`config.mk`:
```
export PLATFORM = ihp-sg13g2
export DESIGN_NAME = dbus_traffic_gen
export DESIGN_NICKNAME = d
export VERILOG_FILES = /design/src/rtl/dbus_traffic_gen.sv
export SDC_FILE = /design/constraint.sdc
export NUM_CORES = 1
export LEC_CHECK = 0
export BUFFER_PORTS_ARGS = -buffer_cell sg13g2_buf_1
export CAP_MARGIN = 20
export CORE_ASPECT_RATIO = 0.6
export CORE_MARGIN = 24
export CORE_UTILIZATION = 54
export CTS_CLUSTER_DIAMETER = 200
export DETAILED_ROUTE_END_ITERATION = 8
export MAX_ROUTING_LAYER = Metal4
export PLACE_DENSITY = 0.78
export SLEW_MARGIN = 15
export SYNTH_ARGS = -nofsm -noshare
export SYNTH_HDL_FRONTEND = slang
export SYNTH_SLANG_ARGS = --single-unit
export TNS_END_PERCENT = 30
```
`constraint.sdc`:
```
create_clock -name clk -period 2.2 [get_ports clk]
set_input_delay 0.44 -clock clk [delete_from_list [all_inputs] [get_ports clk]]
set_output_delay 0.44 -clock clk [all_outputs]
set_load 0.02 [all_outputs]
```
`src/rtl/dbus_traffic_gen.sv`:
```
// dbus_traffic_gen: table-driven load/store stimulus for the CPU data-bus channels,
// with masked read-data checking, per-channel timeouts and first-error capture.
module dbus_traffic_gen #(
    parameter int N_CPU     = 2,
    parameter int DBUS_AW   = 32,
    parameter int DBUS_DW   = 32,
    parameter int DBUS_ISEL = 4,
    parameter int DEPTH     = 8,
    parameter int TIMEOUT   = 256,
    parameter int GAP_CYC   = 1,
    localparam int CW = (N_CPU > 1) ? $clog2(N_CPU) : 1,
    localparam int IW = $clog2(DEPTH),
    localparam int LW = IW + 1,
    localparam int TW = $clog2(TIMEOUT + 1),
    localparam int GW = $clog2(GAP_CYC + 1)
) (
    input  logic                       clk,
    input  logic                       resetn,
    input  logic                       cfg_we,
    input  logic [CW-1:0]              cfg_cpu,
    input  logic [IW-1:0]              cfg_idx,
    input  logic                       cfg_op_we,
    input  logic [DBUS_AW-1:0]         cfg_adr,
    input  logic [DBUS_DW-1:0]         cfg_dat,
    input  logic [DBUS_ISEL-1:0]       cfg_sel,
    input  logic                       cfg_chk,
    input  logic [LW-1:0]              cfg_len,
    input  logic                       start,
    input  logic                       mode,
    output logic [N_CPU-1:0]           req_m2dbiu,
    output logic [N_CPU*DBUS_AW-1:0]   adr_m2dbiu_flat,
    output logic [N_CPU*DBUS_DW-1:0]   dat_m2dbiu_flat,
    output logic [N_CPU-1:0]           we_m2dbiu,
    output logic [N_CPU*DBUS_ISEL-1:0] sel_m2dbiu_flat,
    input  logic [N_CPU*DBUS_DW-1:0]   dat_dbiu2m_flat,
    input  logic [N_CPU-1:0]           ack_dbiu2m,
    output logic                       busy,
    output logic                       done,
    output logic [15:0]                err_cnt,
    output logic [N_CPU-1:0]           timeout,
    output logic [CW-1:0]              err_cpu,
    output logic [IW-1:0]              err_idx,
    output logic [DBUS_DW-1:0]         err_dat
);
    typedef enum logic [1:0] {S_IDLE, S_ISSUE, S_GAP, S_DONE} state_t;

    state_t             st_q   [N_CPU];
    state_t             st_d   [N_CPU];
    logic [LW-1:0]      cnt_q  [N_CPU];
    logic [LW-1:0]      cnt_d  [N_CPU];
    logic [LW-1:0]      len_q  [N_CPU];
    logic [LW-1:0]      len_d  [N_CPU];
    logic [TW-1:0]      tcnt_q [N_CPU];
    logic [TW-1:0]      tcnt_d [N_CPU];
    logic [GW-1:0]      gcnt_q [N_CPU];
    logic [GW-1:0]      gcnt_d [N_CPU];
    logic               busy_q, busy_d, done_q, done_d, mode_q, mode_d;
    logic [15:0]        err_cnt_q, err_cnt_d, nerr;
    logic [16:0]        sum;
    logic [N_CPU-1:0]   to_q, to_d;
    logic [CW-1:0]      ecpu_q, ecpu_d;
    logic [IW-1:0]      eidx_q, eidx_d;
    logic [DBUS_DW-1:0] edat_q, edat_d;
    logic               found, cfg_ok, start_ok;
    logic [N_CPU-1:0]   dn, prv, launch, mism, to_ev, err_ev;

    logic                 t_we  [N_CPU][DEPTH];
    logic                 t_chk [N_CPU][DEPTH];
    logic [DBUS_AW-1:0]   t_adr [N_CPU][DEPTH];
    logic [DBUS_DW-1:0]   t_dat [N_CPU][DEPTH];
    logic [DBUS_ISEL-1:0] t_sel [N_CPU][DEPTH];

    assign cfg_ok   = cfg_we && !busy_q;
    assign start_ok = start && !busy_q;
    assign prv      = dn << 1;

    always_ff @(posedge clk) begin
        if (cfg_ok) begin
            t_we[cfg_cpu][cfg_idx]  <= cfg_op_we;
            t_chk[cfg_cpu][cfg_idx] <= cfg_chk;
            t_adr[cfg_cpu][cfg_idx] <= cfg_adr;
            t_dat[cfg_cpu][cfg_idx] <= cfg_dat;
            t_sel[cfg_cpu][cfg_idx] <= cfg_sel;
        end
    end

    for (genvar c = 0; c < N_CPU; c++) begin : g_ch
        logic [IW-1:0]      ix;
        logic [DBUS_DW-1:0] rd, m;
        logic               iss;
        assign ix  = cnt_q[c][IW-1:0];
        assign iss = st_q[c] == S_ISSUE;
        assign rd  = dat_dbiu2m_flat[c*DBUS_DW +: DBUS_DW];
        // per-byte select doubles as the compare mask
        for (genvar b = 0; b < DBUS_ISEL; b++) begin : g_b
            assign m[b*8 +: 8] = {8{t_sel[c][ix][b]}};
        end
        assign mism[c]   = |((rd ^ t_dat[c][ix]) & m);
        assign dn[c]     = st_q[c] == S_DONE;
        assign launch[c] = busy_q ? (!mode_q && prv[c] && st_q[c] == S_IDLE) : (start_ok && (mode || c == 0));
        assign to_ev[c]  = iss && !ack_dbiu2m[c] && tcnt_q[c] == TW'(TIMEOUT - 1);
        assign err_ev[c] = to_ev[c] || (iss && ack_dbiu2m[c] && !t_we[c][ix] && t_chk[c][ix] && mism[c]);
        assign req_m2dbiu[c] = iss;
        assign we_m2dbiu[c]  = iss && t_we[c][ix];
        assign adr_m2dbiu_flat[c*DBUS_AW +: DBUS_AW]     = iss ? t_adr[c][ix] : '0;
        assign dat_m2dbiu_flat[c*DBUS_DW +: DBUS_DW]     = iss ? t_dat[c][ix] : '0;
        assign sel_m2dbiu_flat[c*DBUS_ISEL +: DBUS_ISEL] = iss ? t_sel[c][ix] : '0;
    end

    always_comb begin
        st_d      = st_q;
        cnt_d     = cnt_q;
        tcnt_d    = tcnt_q;
        gcnt_d    = gcnt_q;
        len_d     = len_q;
        busy_d    = busy_q;
        done_d    = 1'b0;
        mode_d    = mode_q;
        to_d      = to_q | to_ev;
        ecpu_d    = ecpu_q;
        eidx_d    = eidx_q;
        edat_d    = edat_q;
        nerr      = '0;
        found     = 1'b0;
        if (cfg_ok) len_d[cfg_cpu] = cfg_len;
        for (int c = 0; c < N_CPU; c++) begin
            unique case (st_q[c])
                S_IDLE: if (launch[c]) begin
                    st_d[c]   = (len_d[c] == '0) ? S_DONE : S_ISSUE;
                    cnt_d[c]  = '0;
                    tcnt_d[c] = '0;
                end
                S_ISSUE: if (ack_dbiu2m[c]) begin
                    st_d[c]   = S_GAP;
                    gcnt_d[c] = '0;
                end else if (to_ev[c]) st_d[c] = S_DONE;
                else tcnt_d[c] = tcnt_q[c] + TW'(1);
                S_GAP: if (gcnt_q[c] == GW'(GAP_CYC - 1)) begin
                    cnt_d[c]  = cnt_q[c] + LW'(1);
                    tcnt_d[c] = '0;
                    st_d[c]   = (cnt_q[c] + LW'(1) == len_q[c]) ? S_DONE : S_ISSUE;
                end else gcnt_d[c] = gcnt_q[c] + GW'(1);
                default: ;
            endcase
            if (err_ev[c]) begin
                nerr = nerr + 16'd1;
                if (!found && err_cnt_q == '0) begin
                    ecpu_d = CW'(c);
                    eidx_d = cnt_q[c][IW-1:0];
                    edat_d = to_ev[c] ? '0 : dat_dbiu2m_flat[c*DBUS_DW +: DBUS_DW];
                end
                found = 1'b1;
            end
        end
        sum       = {1'b0, err_cnt_q} + {1'b0, nerr};
        err_cnt_d = sum[16] ? 16'hFFFF : sum[15:0];
        if (busy_q && &dn) begin
            busy_d = 1'b0;
            done_d = 1'b1;
            st_d   = '{default: S_IDLE};
        end
        if (start_ok) begin
            busy_d    = 1'b1;
            mode_d    = mode;
            to_d      = '0;
            err_cnt_d = '0;
            ecpu_d    = '0;
            eidx_d    = '0;
            edat_d    = '0;
        end
    end

    always_ff @(posedge clk) begin
        if (!resetn) begin
            st_q      <= '{default: S_IDLE};
            cnt_q     <= '{default: '0};
            len_q     <= '{default: '0};
            tcnt_q    <= '{default: '0};
            gcnt_q    <= '{default: '0};
            busy_q    <= 1'b0;
            done_q    <= 1'b0;
            mode_q    <= 1'b0;
            err_cnt_q <= '0;
            to_q      <= '0;
            ecpu_q    <= '0;
            eidx_q    <= '0;
            edat_q    <= '0;
        end else begin
            st_q      <= st_d;
            cnt_q     <= cnt_d;
            len_q     <= len_d;
            tcnt_q    <= tcnt_d;
            gcnt_q    <= gcnt_d;
            busy_q    <= busy_d;
            done_q    <= done_d;
            mode_q    <= mode_d;
            err_cnt_q <= err_cnt_d;
            to_q      <= to_d;
            ecpu_q    <= ecpu_d;
            eidx_q    <= eidx_d;
            edat_q    <= edat_d;
        end
    end

    assign busy    = busy_q;
    assign done    = done_q;
    assign err_cnt = err_cnt_q;
    assign timeout = to_q;
    assign err_cpu = ecpu_q;
    assign err_idx = eidx_q;
    assign err_dat = edat_q;
endmodule

```
**After elaboration in Yosys (flattened, before gate mapping)**

Memories as Yosys holds them, arrays and structs flattened.
Cells that the tools add are included.

- Output and inout port bits: 196
- Logic and storage cells: 235
- Memories: 5
- Register bits: 97
- Memory bits (writable): 1120
- Input port bits: 149

Memory list:

| memory | depth | width | rd ports | clocked after Yosys merged registers in | wr ports | RTL line | source |
|---|---|---|---|---|---|---|---|
| t_adr | 2 | 256 | 2 | 0 | 1 | 69 | `logic [DBUS_AW-1:0] t_adr [N_CPU][DEPTH];` |
| t_dat | 2 | 256 | 2 | 0 | 1 | 70 | `logic [DBUS_DW-1:0] t_dat [N_CPU][DEPTH];` |
| t_sel | 2 | 32 | 2 | 0 | 1 | 71 | `logic [DBUS_ISEL-1:0] t_sel [N_CPU][DEPTH];` |
| t_chk | 2 | 8 | 2 | 0 | 1 | 68 | `logic t_chk [N_CPU][DEPTH];` |
| t_we | 2 | 8 | 2 | 0 | 1 | 67 | `logic t_we [N_CPU][DEPTH];` |

- Bitwise operators: 10
- Reduce and logical (&&, ||, !) cells: 57
- Add/subtract/negate cells: 8
- $lt $le $gt $ge: 6
- Mux-type cells: 109
- Equal/unequal tests: 22

Operators with widths:

| kind | number |
|---|---|
| $mux W32 | 20 |
| $bmux W32 S3 | 4 |
| $mux W256 | 1 |
| $demux W32 S3 | 1 |
| $mux W9 | 8 |
| $and A32 B32 Y32 | 2 |
| $reduce_or A32 Y1 | 2 |
| $xor A32 B32 Y32 | 2 |
| $pmux W9 S3 | 2 |
| $mux W4 | 12 |
| $mux W16 | 2 |
| $mux W1 | 25 |
| $bmux W4 S3 | 2 |
| $mux W2 | 12 |
| $logic_and A1 B1 Y1 | 23 |
| $ne A2 B2 Y1 const B | 10 |
| $add A9 B1 Y9 const B | 2 |
| $eq A9 B8 Y1 const B | 2 |
| $add A16 B16 Y17 | 1 |
| $add A16 B1 Y16 const B | 1 |
| $logic_not A16 Y1 | 1 |
| $mux W8 | 2 |
| $pmux W4 S2 | 2 |
| $bmux W1 S3 | 4 |
| 32 further kinds | 69 |

**Depth between registers and ports, before layout**

Gate-level depths: netlist of run 1.

- Depth in word-level cells: 14
- Mapped depth: 19
- Mapped depth without buffers: 11

**Least setup slack after synthesis of run 1**

No wires, ideal clock.

- Path kind: register to output
- Start point: register cnt_q[4] (netlist bit)
- End point: output adr_m2dbiu_flat[25]
- Required time: 1.760 ns
- Setup slack: -0.034 ns
- Data arrival time: 1.794 ns
- Path buffers: 8
- Stages on the path, launching flop included: 12
- Cell sequence: dfrbpq_1 buf_8 buf_16 buf_16 buf_8 buf_4 buf_1 buf_2 buf_1 mux4_1 nand2_1 a21oi_1

- Cells in the longest elaborated chain, start to end: 5

RTL lines:

| what | RTL line | source |
|---|---|---|
| from (decl) | 49 | `logic [LW-1:0] cnt_q [N_CPU];` |
| from (signal assigned) | 190 | `cnt_q <= cnt_d;` |
| $not A3 Y4 (implied by the code) | 105 | `assign adr_m2dbiu_flat[c*DBUS_AW +: DBUS_AW] = iss ? t_adr[c][ix] : '0;` |
| $bmux W32 S3 | 105 |  |
| $mux W32 (implied by the code) (2 in series) | 105 |  |
| $mux W32 | 105 |  |
| to (decl) | 31 | `output logic [N_CPU*DBUS_AW-1:0] adr_m2dbiu_flat,` |

No other way between the ends. The select of a mux whose other input is x is not followed.

**Worst setup path in the final report of run 1**

- Start point: register cnt_q[0] (netlist bit)
- End point: register edat_q[1], in the netlist err_dat[1]

- Cells in the longest elaborated chain, start to end: 10
- Elaborated cells between the ends (all ways): 22
- Classes of those cells: mux: 13; bitwise: 3; reduce/logical: 6

RTL lines:

| what | RTL line | source |
|---|---|---|
| $not A3 Y4 (implied by the code) (*) | 96, 98, 102 |  |
| $bmux W32 S3 or $bmux W1 S3 (tied branches) | 98, 102 |  |
| $mux W32 (implied by the code) or $mux W1 (tied branches) (2 in series) | 98, 102 |  |
| $xor A32 B32 Y32 or $logic_not A1 Y1 (tied branches) | 98, 102 |  |
| $and A32 B32 Y32 or $logic_and A1 B1 Y1 (tied branches) | 98, 102 |  |
| $reduce_or A32 Y1 or $logic_and A1 B1 Y1 (tied branches) | 98, 102 |  |
| $logic_and A1 B1 Y1 (*) | 102 | `assign err_ev[c] = to_ev[c] \|\| (iss && ack_dbiu2m[c] && !t_we[c][ix] && t_chk[c][ix] && mism[c]);` |
| $logic_or A1 B1 Y1 (*) | 102 |  |
| $mux W32 (*) | 145 | `if (err_ev[c]) begin` |
| to (signal assigned) | 201 | `edat_q <= edat_d;` |
| to (decl) | 63 | `logic [DBUS_DW-1:0] edat_q, edat_d;` |

Mark *: on every way between the ends. The rest lies on a longest branch, timed or not. The select of a mux whose other input is x is not followed.
A chain may end at the register's enable or synchronous reset.

==> impl_summary.md, run 1 <==
Global routing
Global routing used 17.3% of the available tracks. The initial antenna violation count is 4. The pin count of the biggest net entering global routing is 17. The number of global-route vias before repair was 43000. For this run the aggregate overflow at the end of global routing stands at 0. The global-route wire length before repair is 352 mm.

Cells and area
In the final layout, flip-flops and latches occupy 0.0595 sq mm. The number of nets in the final layout is 6934. The post-route cell area is 0.138 sq mm.

The area overhead of the layout relative to synthesis is 30.3%. The multi-input combinational cells in the finished layout cover a total of 0.0420 sq mm. Cells fill 70.9% of the core in the end. The filler cells instantiated in the layout total 7712. The share of final-layout standard cells stronger than drive strength 1 is 14.1%.

Critical path
The setup path with the least slack is of type reg -> reg. The setup slack of the most critical reg-to-reg path is -0.67 ns. The startpoint identified for the worst register-to-register timing path is cnt_q[0]. The most repeated library cell on the critical path is buf_8. For the worst setup path, the data arrival time is 3.17 ns.

The worst register-to-register path has a depth of 18. On the worst path, the slowest cell contributes a delay of 0.26 ns. The reg-to-reg critical path endpoint is err_dat[1].

The endpoint type of the worst setup path is a register. For the worst setup path, the data required time is 2.50 ns. The startpoint type of the worst setup path is a register. Walking the worst path, the cells encountered are buf_16, buf_2, buf_8, mux4_1, mux2_1, xnor2_1, nand4_1, o21ai_1, nand4_1, buf_8, buf_8, a21o_1, o21ai_1, buf_8, buf_8, buf_16, a22oi_1, a21oi_2. The largest individual stage delay along the critical path comes from the cell xnor2_1. Along the worst path, the maximum fanout reaches 8.

Floorplanning
In this run the core area contains 90 standard-cell rows. The width of the chip is 620 microns. The die outline height is 391 microns. After floorplanning, the core was sized to cover 0.194 sq mm.

Once the floorplan was initialized, standard cells occupied 54.5% of the core. The number of I/O pins is 345. The floorplan step defined a die boundary enclosing 0.242 sq mm. For this floorplan the total number of well-tap instances is 0.

Clocking
The number of clock buffers added by TritonCTS is 201. The number of H-tree levels is 5. The CTS tree is done.

The cts-stage hold buffer count is 0. Clock latency on the worst-skew pair, taken at its later pin, is 0.44 ns. The clock tree buffer depth is 4. The root buffer cell chosen for the clock tree is buf_16. After clock tree synthesis, the clock-pin slew on the worst setup and hold paths is 0.03 ns. The clock net in this run drives a total of 1215 sinks.

Hold path
The worst min-delay path startpoint is cfg_len[0]. The capture endpoint of the worst hold path is len_q[4]. The type of the tightest min-delay check is in -> reg. Along the worst hold path, the cell count comes to 3.

Timing
The number of hold violations in the final report is 0. At the pin with the least slew margin, the transition time is 0.452 ns. Setup violations remaining at the end of the flow were counted as 64.

Clock skew on the completed layout was measured at 0.0247 ns. The achievable clock frequency is 349 MHz. The final max-slew violation count is 0. The max-fanout violation count is 1. The time the final worst path needs with I/O delays and setup is 2.87 ns. The least setup slack across all paths after layout is -0.669 ns. Of the available clock period, the critical path in the final layout requires 130%. The remaining max-slew budget at the tightest pin is 82.0%. Setup repair after global routing could not meet its margin everywhere.

Route
The detail route stage leaves a number of antenna-violating nets equal to 0. Across all layers, the routed design uses 40000 vias. The routed wire length per instance is 36.2 microns.

In the final routing, the length of wire on Metal2 measures 121 mm. For this run, design rule violations remaining after detail routing come to 0. The vias per cell is 5.89. Summed over all layers, the routed wires come to 246 mm. The first routing iteration left 2220 violations. The first detailed-routing pass ran for 5 iterations. The Metal3 layer wire length in the routed design is 119 mm. Wire segments on Metal4 add up to 5.85 mm in the final route. Routed signal wires occupy layers up through Metal4.

Power and ir drop
In this run the power spent charging and discharging nets is 13.3 mW. For this design the static power due to leakage is 4760 nW. The switching part of the total power is 19.0%.

VDD sags by at most 0.0109 V. The part of the power in registers is 54.2%. In this run the power density over the cells is 508 mW/mm^2. The internal power summed over all cells is 56.8 mW.

The combinational share of power is 16.2%. Per report_power, the clock group accounts for 29.6% of the total.

Logic synthesis
Among all flip-flop cells after synthesis, the most frequent one is dfrbpq_1. The area fraction of the dominant cell type after synthesis is 56.2%. For this run, the number of Yosys warnings is 1.

The cell area after technology mapping is 0.106 sq mm. Of all cell types, the one taking the most synthesized area is dfrbpq_1. A synthesized cell averages 25.1 sq um. The flop and latch count out of synthesis is 1215. By instance count, the leading cell after synthesis is mux2_1. The share of the Yosys chip area taken by registers is 56.2%.

Ranked by total cell area, the synthesized netlist is headed by dfrbpq_1 (56%), mux2_1 (22%), mux4_1 (7.9%), buf_1 (2.7%), nor2_1 (1.2%). The gate count of the mapped netlist is 4214. After synthesis, the most frequently instantiated cells are mux2_1 (1286), dfrbpq_1 (1215), buf_1 (389). Synthesis instantiated 38 different standard cells from the library.

Flow run
Max-cap violations in this run came to 0.

Status
The run finished, with violations left. The checks that failed: fanout limit, setup timing.

Place
The instance area after placement is 0.123 sq mm. The wire-length estimate of the detail-placed layout is 185 mm. Routability-driven placement finished with a final weighted congestion of 0.662. The count of buffers from port buffering is 344.
## worst max-delay path, delay by kind of cell, from the launching register on
| family | cells | cell delay [ns] |
|---|---|---|
| AO/OA/AOI/OAI | 5 | 0.61 |
| XOR/XNOR | 1 | 0.26 |
| buffers and inverters | 8 | 0.87 |
| flip-flops | 1 | 0.21 |
| multiplexers | 2 | 0.39 |
| AND/OR/NAND/NOR | 2 | 0.41 |
## per-layer routing
layer	GRT usage, %	vias to the layer above
Metal1	-	20200
Metal2	27.8	19100
Metal3	22.6	815
Metal4	0.146	0
Metal5	-	-
## metrics by stage
step | worst slack, ns | hold WS [ns] | total power [mW] | instances | TNS (ns)
after global routing | -0.747 | 0.116 | 72.0 | 6793 | -44.80
final | -0.669 | 0.220 | 70.2 | 6793 | -30.56
after floorplan | 0.0789 | 0.270 | 44.4 | 5428 | 0
after global placement | -1.42 | 0.281 | 47.7 | 6488 | -66.97
after detailed placement | -1.47 | 0.289 | 48.0 | 6488 | -69.47
after CTS | -0.514 | 0.112 | 69.3 | 6735 | -29.86
## worst max path at each step
| stage | cells after the start | start | endpoint |
|---|---|---|---|
| floorplan | 16 | cnt_q[4] | err_cnt[14] |
| global placement | 16 | cnt_q[4] | err_dat[15] |
| detailed placement | 15 | cnt_q[6] | err_dat[14] |
| CTS | 18 | cnt_q[2] | err_dat[15] |
| global route | 19 | cnt_q[6] | err_dat[25] |
| finish | 18 | cnt_q[0] | err_dat[1] |
## kinds of logic after synthesis
family / share of synthesized area (%)
AOI/OAI and AO/OA: 2.34
other: 0.00685
and+or+nand+nor: 5.70
buffers and inverters: 4.72
DFF: 56.2
muxes: 30.0
xor gates and xnor gates: 1.07
## registers in the layout (all words and copies together) (netlist names)
register  flops
err_dat      32
st_q          4
err_cpu       1
err_cnt      16
busy          1
tcnt_q       18
t_adr       512
t_dat       512
timeout       2
err_idx       3
cnt_q         8
t_we         16
done          1
len_q         8
t_chk        16
t_sel        64
mode_q        1
## power by group through the flow
stage | clock [mW] | combinational (mW) | sequential, mW
finish | 20.8 | 11.3 | 38.0
global route | 21.6 | 12.1 | 38.4
CTS | 20.8 | 10.6 | 38.0
detailed placement | 0 | 9.87 | 38.2
global placement | 0 | 9.66 | 38.1
floorplan | 0 | 6.99 | 37.4
## cell type report
cell class	instances	area share [%]
Sequential cell	1215	43.1
Antenna cell	1	0.00394
Clock buffer	209	6.87
Multi-Input combinational cell	2490	30.4
Clock inverter	1	0.00394
Timing Repair Buffer	1630	13.1
Inverter	32	0.126
Tie cell	1215	6.39
## layout by cell type (no fill, tap or decap), types with 6 or more instances in the layout
cell,count
nand4_1,28
nand2_1,97
nand2b_1,88
a21oi_2,90
nor2_2,15
dfrbpq_2,6
mux2_1,1266
mux4_1,219
nor4_2,32
nor4_1,14
a22oi_1,29
nand2b_2,7
a221oi_1,11
nand2_2,37
xor2_1,11
nor3_1,14
o21ai_1,56
nor2_1,169
inv_1,33
dfrbpq_1,1209
buf_8,187
or2_1,9
nor2b_1,25
nand3_1,20
mux2_2,23
buf_2,222
a21oi_1,56
xnor2_1,67
buf_4,60
buf_16,269
tiehi,1215
buf_1,1101
and2_1,77
## repair_timing
action,CTS,global route
gates resized for setup,409,280
endpoints found under the setup margin,190,188
setup buffers,40,61
pin swaps,79,49
Note: power is estimated with default switching activity, not from simulation.
==> run 2, diff against run 1 <==
Settings changed: BUFFER_PORTS_ARGS -buffer_cell sg13g2_buf_1 to unset, CORE_UTILIZATION 54 to 55, DONT_BUFFER_PORTS set to 1, GPL_ROUTABILITY_DRIVEN set to 0, PLACE_DENSITY 0.78 to 0.77, RECOVER_POWER set to 50.
==> run 2 against run 1 <==
The flow still finishes with violations (fanout limit, setup timing). Critical path type unchanged. Largest power group unchanged. Clock skew fell by 0.0059 ns. Count of clock-buffer cells in the layout unchanged. Worst setup slack better by 0.051 ns. Cell count shrank 5.9%. Critical path depth rose by 2. Sequential share of layout area rose by 1.4 points. Via count is 4.8% lower. Non-clock buffer count shrank 399. Routed wire length is 3.7% lower. Core utilization fell by 0.74 points. Flip-flop and latch count did not move.
==> impl_summary.md, run 2 (synthesized netlist as in run 1, its figures left out) <==
Status
Outcome: finished, violations left (unchanged). Violated checks: fanout limit, setup timing (unchanged).

Global routing
The Metal4 usage came to 0.359% (was 0.146%). The fraction of Metal3 tracks used by global routing is 22.4% (was 22.6%). The global-route wire length before repair is 338 mm (was 352 mm). The Metal2 routing resource usage after global routing came to 27.2% (was 27.8%). The peak-usage layer in the global routing report is Metal2 (unchanged). The global-route usage over all layers is 17.1% (was 17.3%). The pin count of the biggest net entering global routing was 17 (unchanged). The number of global-route vias before repair is 41200 (was 43000). The final global-route overflow total is 0 (unchanged). The initial antenna violation count came to 2 (was 4).

Critical path
The arrival time reported for the critical path endpoint came to 3.11 ns (was 3.17 ns). The maximum fanout encountered on the critical timing path came to 8 (unchanged). The buffering stage count on the worst path with inverters included is 10 (was 8).

The most repeated library cell on the critical path is buf_8 (unchanged). The stage delay of the slowest cell on the critical path is 0.25 ns (was 0.26 ns). Cell Chain, Critical Path: buf_16, buf_8, buf_16, buf_8, mux4_1, mux2_1, xnor2_1, nand4_1, o21ai_1, buf_2, nand4_1, buf_1, a21o_1, buf_8, o21ai_1, buf_2, buf_16, buf_8, a22oi_1, a21oi_2 (was buf_16, buf_2, buf_8, mux4_1, mux2_1, xnor2_1, nand4_1, o21ai_1, nand4_1, buf_8, buf_8, a21o_1, o21ai_1, buf_8, buf_8, buf_16, a22oi_1, a21oi_2). The required arrival time at the worst endpoint is 2.50 ns (about the same). The family with the most delay on the worst path was buffers and inverters (unchanged). The endpoint type of the worst setup path is a register (unchanged). The startpoint type of the worst setup path is a register (unchanged).

The critical-path cell with the highest stage delay is nand4_1 (was xnor2_1). The start-to-end type of the worst setup path is reg -> reg (unchanged).

Timing
The number of hold violations in the final report is 0 (unchanged). The least setup slack across all paths after layout is -0.618 ns (was -0.669 ns). The post-route clock period utilization is 128% (was 130%). The worst hold slack across all endpoints came to 0.109 ns (was 0.220 ns). The final max-slew violation count is 0 (unchanged). The max-fanout violation count was 1 (unchanged). The transition at the pin with the smallest max-transition slack was 0.655 ns (was 0.452 ns). The final count of negative-setup-slack endpoints was 67 (was 64). The worst clock skew was 0.0188 ns (was 0.0247 ns). The achievable clock frequency came to 355 MHz (was 349 MHz). RSZ-0062 raised after global routing: yes (unchanged).

The time the final worst path needs with I/O delays and setup is 2.82 ns (was 2.87 ns). The remaining max-slew budget at the tightest pin is 73.9% (was 82.0%).

Route
The routed wire length per instance is 37.0 microns (was 36.2 microns). The number of iterations in the first detailed-routing pass was 5 (unchanged). The vias per cell was 5.96 (was 5.89). The via count is 38100 (was 40000). The final routed wirelength across all metal layers was 237 mm (was 246 mm). The detailed router's first-iteration violation count came to 1939 (was 2220). The remaining antenna violation count after routing came to 0 (unchanged). The number of remaining DRC errors came to 0 (unchanged).

Floorplanning
The number of I/O pins was 345 (unchanged). The overall die area is 0.238 sq mm (was 0.242 sq mm). The core outline area is 0.191 sq mm (was 0.194 sq mm). The die outline height is 388 microns (was 391 microns). The number of tap instances is 0 (unchanged).

The initial standard-cell utilization of the core was 55.6% (was 54.5%). The number of placement rows is 89 (was 90). The width of the chip is 615 microns (was 620 microns).

Clocking
The cts-stage hold buffer count is 0 (unchanged). The total clock sinks was 1215 (unchanged). The CTS tree is done (unchanged). The clock tree buffer depth is 4 (unchanged).

The cell chosen for the clock root is buf_16 (unchanged). The number of buffers created by CTS was 201 (unchanged). The clock insertion delay at the later pin of the skew report is 0.43 ns (was 0.44 ns).

The number of H-tree levels came to 5 (unchanged). The clock edge transition at the registers on the reported setup and hold paths is 0.03 ns (about the same).

Power and ir drop
The switching part of the total power is 18.4% (was 19.0%). The clock network fraction of total power is 29.9% (was 29.6%). The power per cell area was 519 mW/mm^2 (was 508 mW/mm^2). The part of the power in registers was 54.7% (was 54.2%). The static power due to leakage is 4710 nW (was 4760 nW). The internal power summed over all cells is 56.6 mW (was 56.8 mW). The combinational share of power came to 15.4% (was 16.2%).

The maximum resistive drop on vdd was 0.0235 V (was 0.0109 V). The net switching power is 12.8 mW (was 13.3 mW).

Cells and area
The share of final-layout standard cells stronger than drive strength 1 is 13.2% (was 14.1%). The post-route core utilization came to 70.2% (was 70.9%). The antenna cell count is 0 (was 1). The area overhead of the layout relative to synthesis is 26.3% (was 30.3%). Commonest cells after routing, fill and taps aside: mux2_1 (1277), tiehi (1215), dfrbpq_1 (1209), buf_1 (819), buf_16 (258) (was mux2_1 (1266), tiehi (1215), dfrbpq_1 (1209), buf_1 (1101), buf_16 (269)).

The post-route cell area is 0.134 sq mm (was 0.138 sq mm). The most common cell after layout, fill and taps aside was mux2_1 (unchanged). The number of standard cells in the final layout excluding fillers is 6393 (was 6793). Largest registers: t_adr (512), t_dat (512), t_sel (64) (unchanged). The number of nets in the final layout is 6535 (was 6934).

Place
The instance area after placement came to 0.121 sq mm (was 0.123 sq mm). The total instance count after detailed placement came to 6113 (was 6488). The count of buffers from port buffering was 0 (was 344).

The half-perimeter wire length after placement is 177 mm (was 185 mm).

Hold path
The type of the tightest min-delay check is in -> reg (unchanged).

Flow run
The max-capacitance violation count is 0 (unchanged).
-- run 2: changes by cell type in the layout (fill, tap and decap cells not counted), moves of 18 or more --
cell / before / now
buf_1: 1101 / 819
buf_8: 187 / 150
buf_4: 60 / 42
a21oi_2: 90 / 70
a21oi_1: 56 / 76
and2_1: 77 / 45
buf_2: 222 / 171
and2_2: 5 / 37
-- run 2: path summary, 6_finish.rpt --
kind	start	to	slack, ns	cells after the start
setup reg to reg	cnt_q[4]	err_dat[13]	-0.62	20
setup / recovery	cnt_q[4]	err_dat[13]	-0.62	20
hold reg to reg	tcnt_q[8]	tcnt_q[8]	0.29	2
hold / removal	resetn	tcnt_q[16]	0.11	2
-- run 2: cell type report --
type / instances / area (sq um)
clock inverter: 1 / 5.44
inverter: 32 / 174
multi-input combinational: 2490 / 41900
tie: 1215 / 8820
timing repair buffer: 1231 / 13900
sequential: 1215 / 59500
fill: 7657 / 56800
clock buffer: 209 / 9480
-- run 2: what timing repair did --
action                     CTS  global route
setup buffers               54            24
setup endpoints to repair  191           167
resized for setup          285           209
cloned                       0             0
pin swaps                   62            62
-- run 2: per-stage QoR --
step / worst slack, ns / total power, mW / TNS, ns
3_3_place_gp: -0.823 / 47.5 / -50.14
2_1_floorplan: 0.0789 / 44.4 / 0
6_report: -0.618 / 69.4 / -30.97
3_5_place_dp: -0.836 / 47.8 / -53.37
4_1_cts: -0.477 / 68.9 / -23.31
5_1_grt: -0.714 / 71.3 / -67.07
-- run 2: power groups by stage --
stage,combinational [mW],clock (mW),sequential (mW)
6_report,10.7,20.8,38.0
5_1_grt,11.4,21.6,38.3
4_1_cts,10.2,20.8,37.9
3_5_place_dp,9.73,0,38.1
3_3_place_gp,9.52,0,38.0
2_1_floorplan,6.99,0,37.4
-- run 2: routing by layer --
| metal | part of all wire (%) | wire length, microns |
|---|---|---|
| Metal3 | 49 | 115000 |
| Metal2 | 49 | 116000 |
| Metal4 | 2.4 | 5630 |
| Metal5 | 0 | 0 |
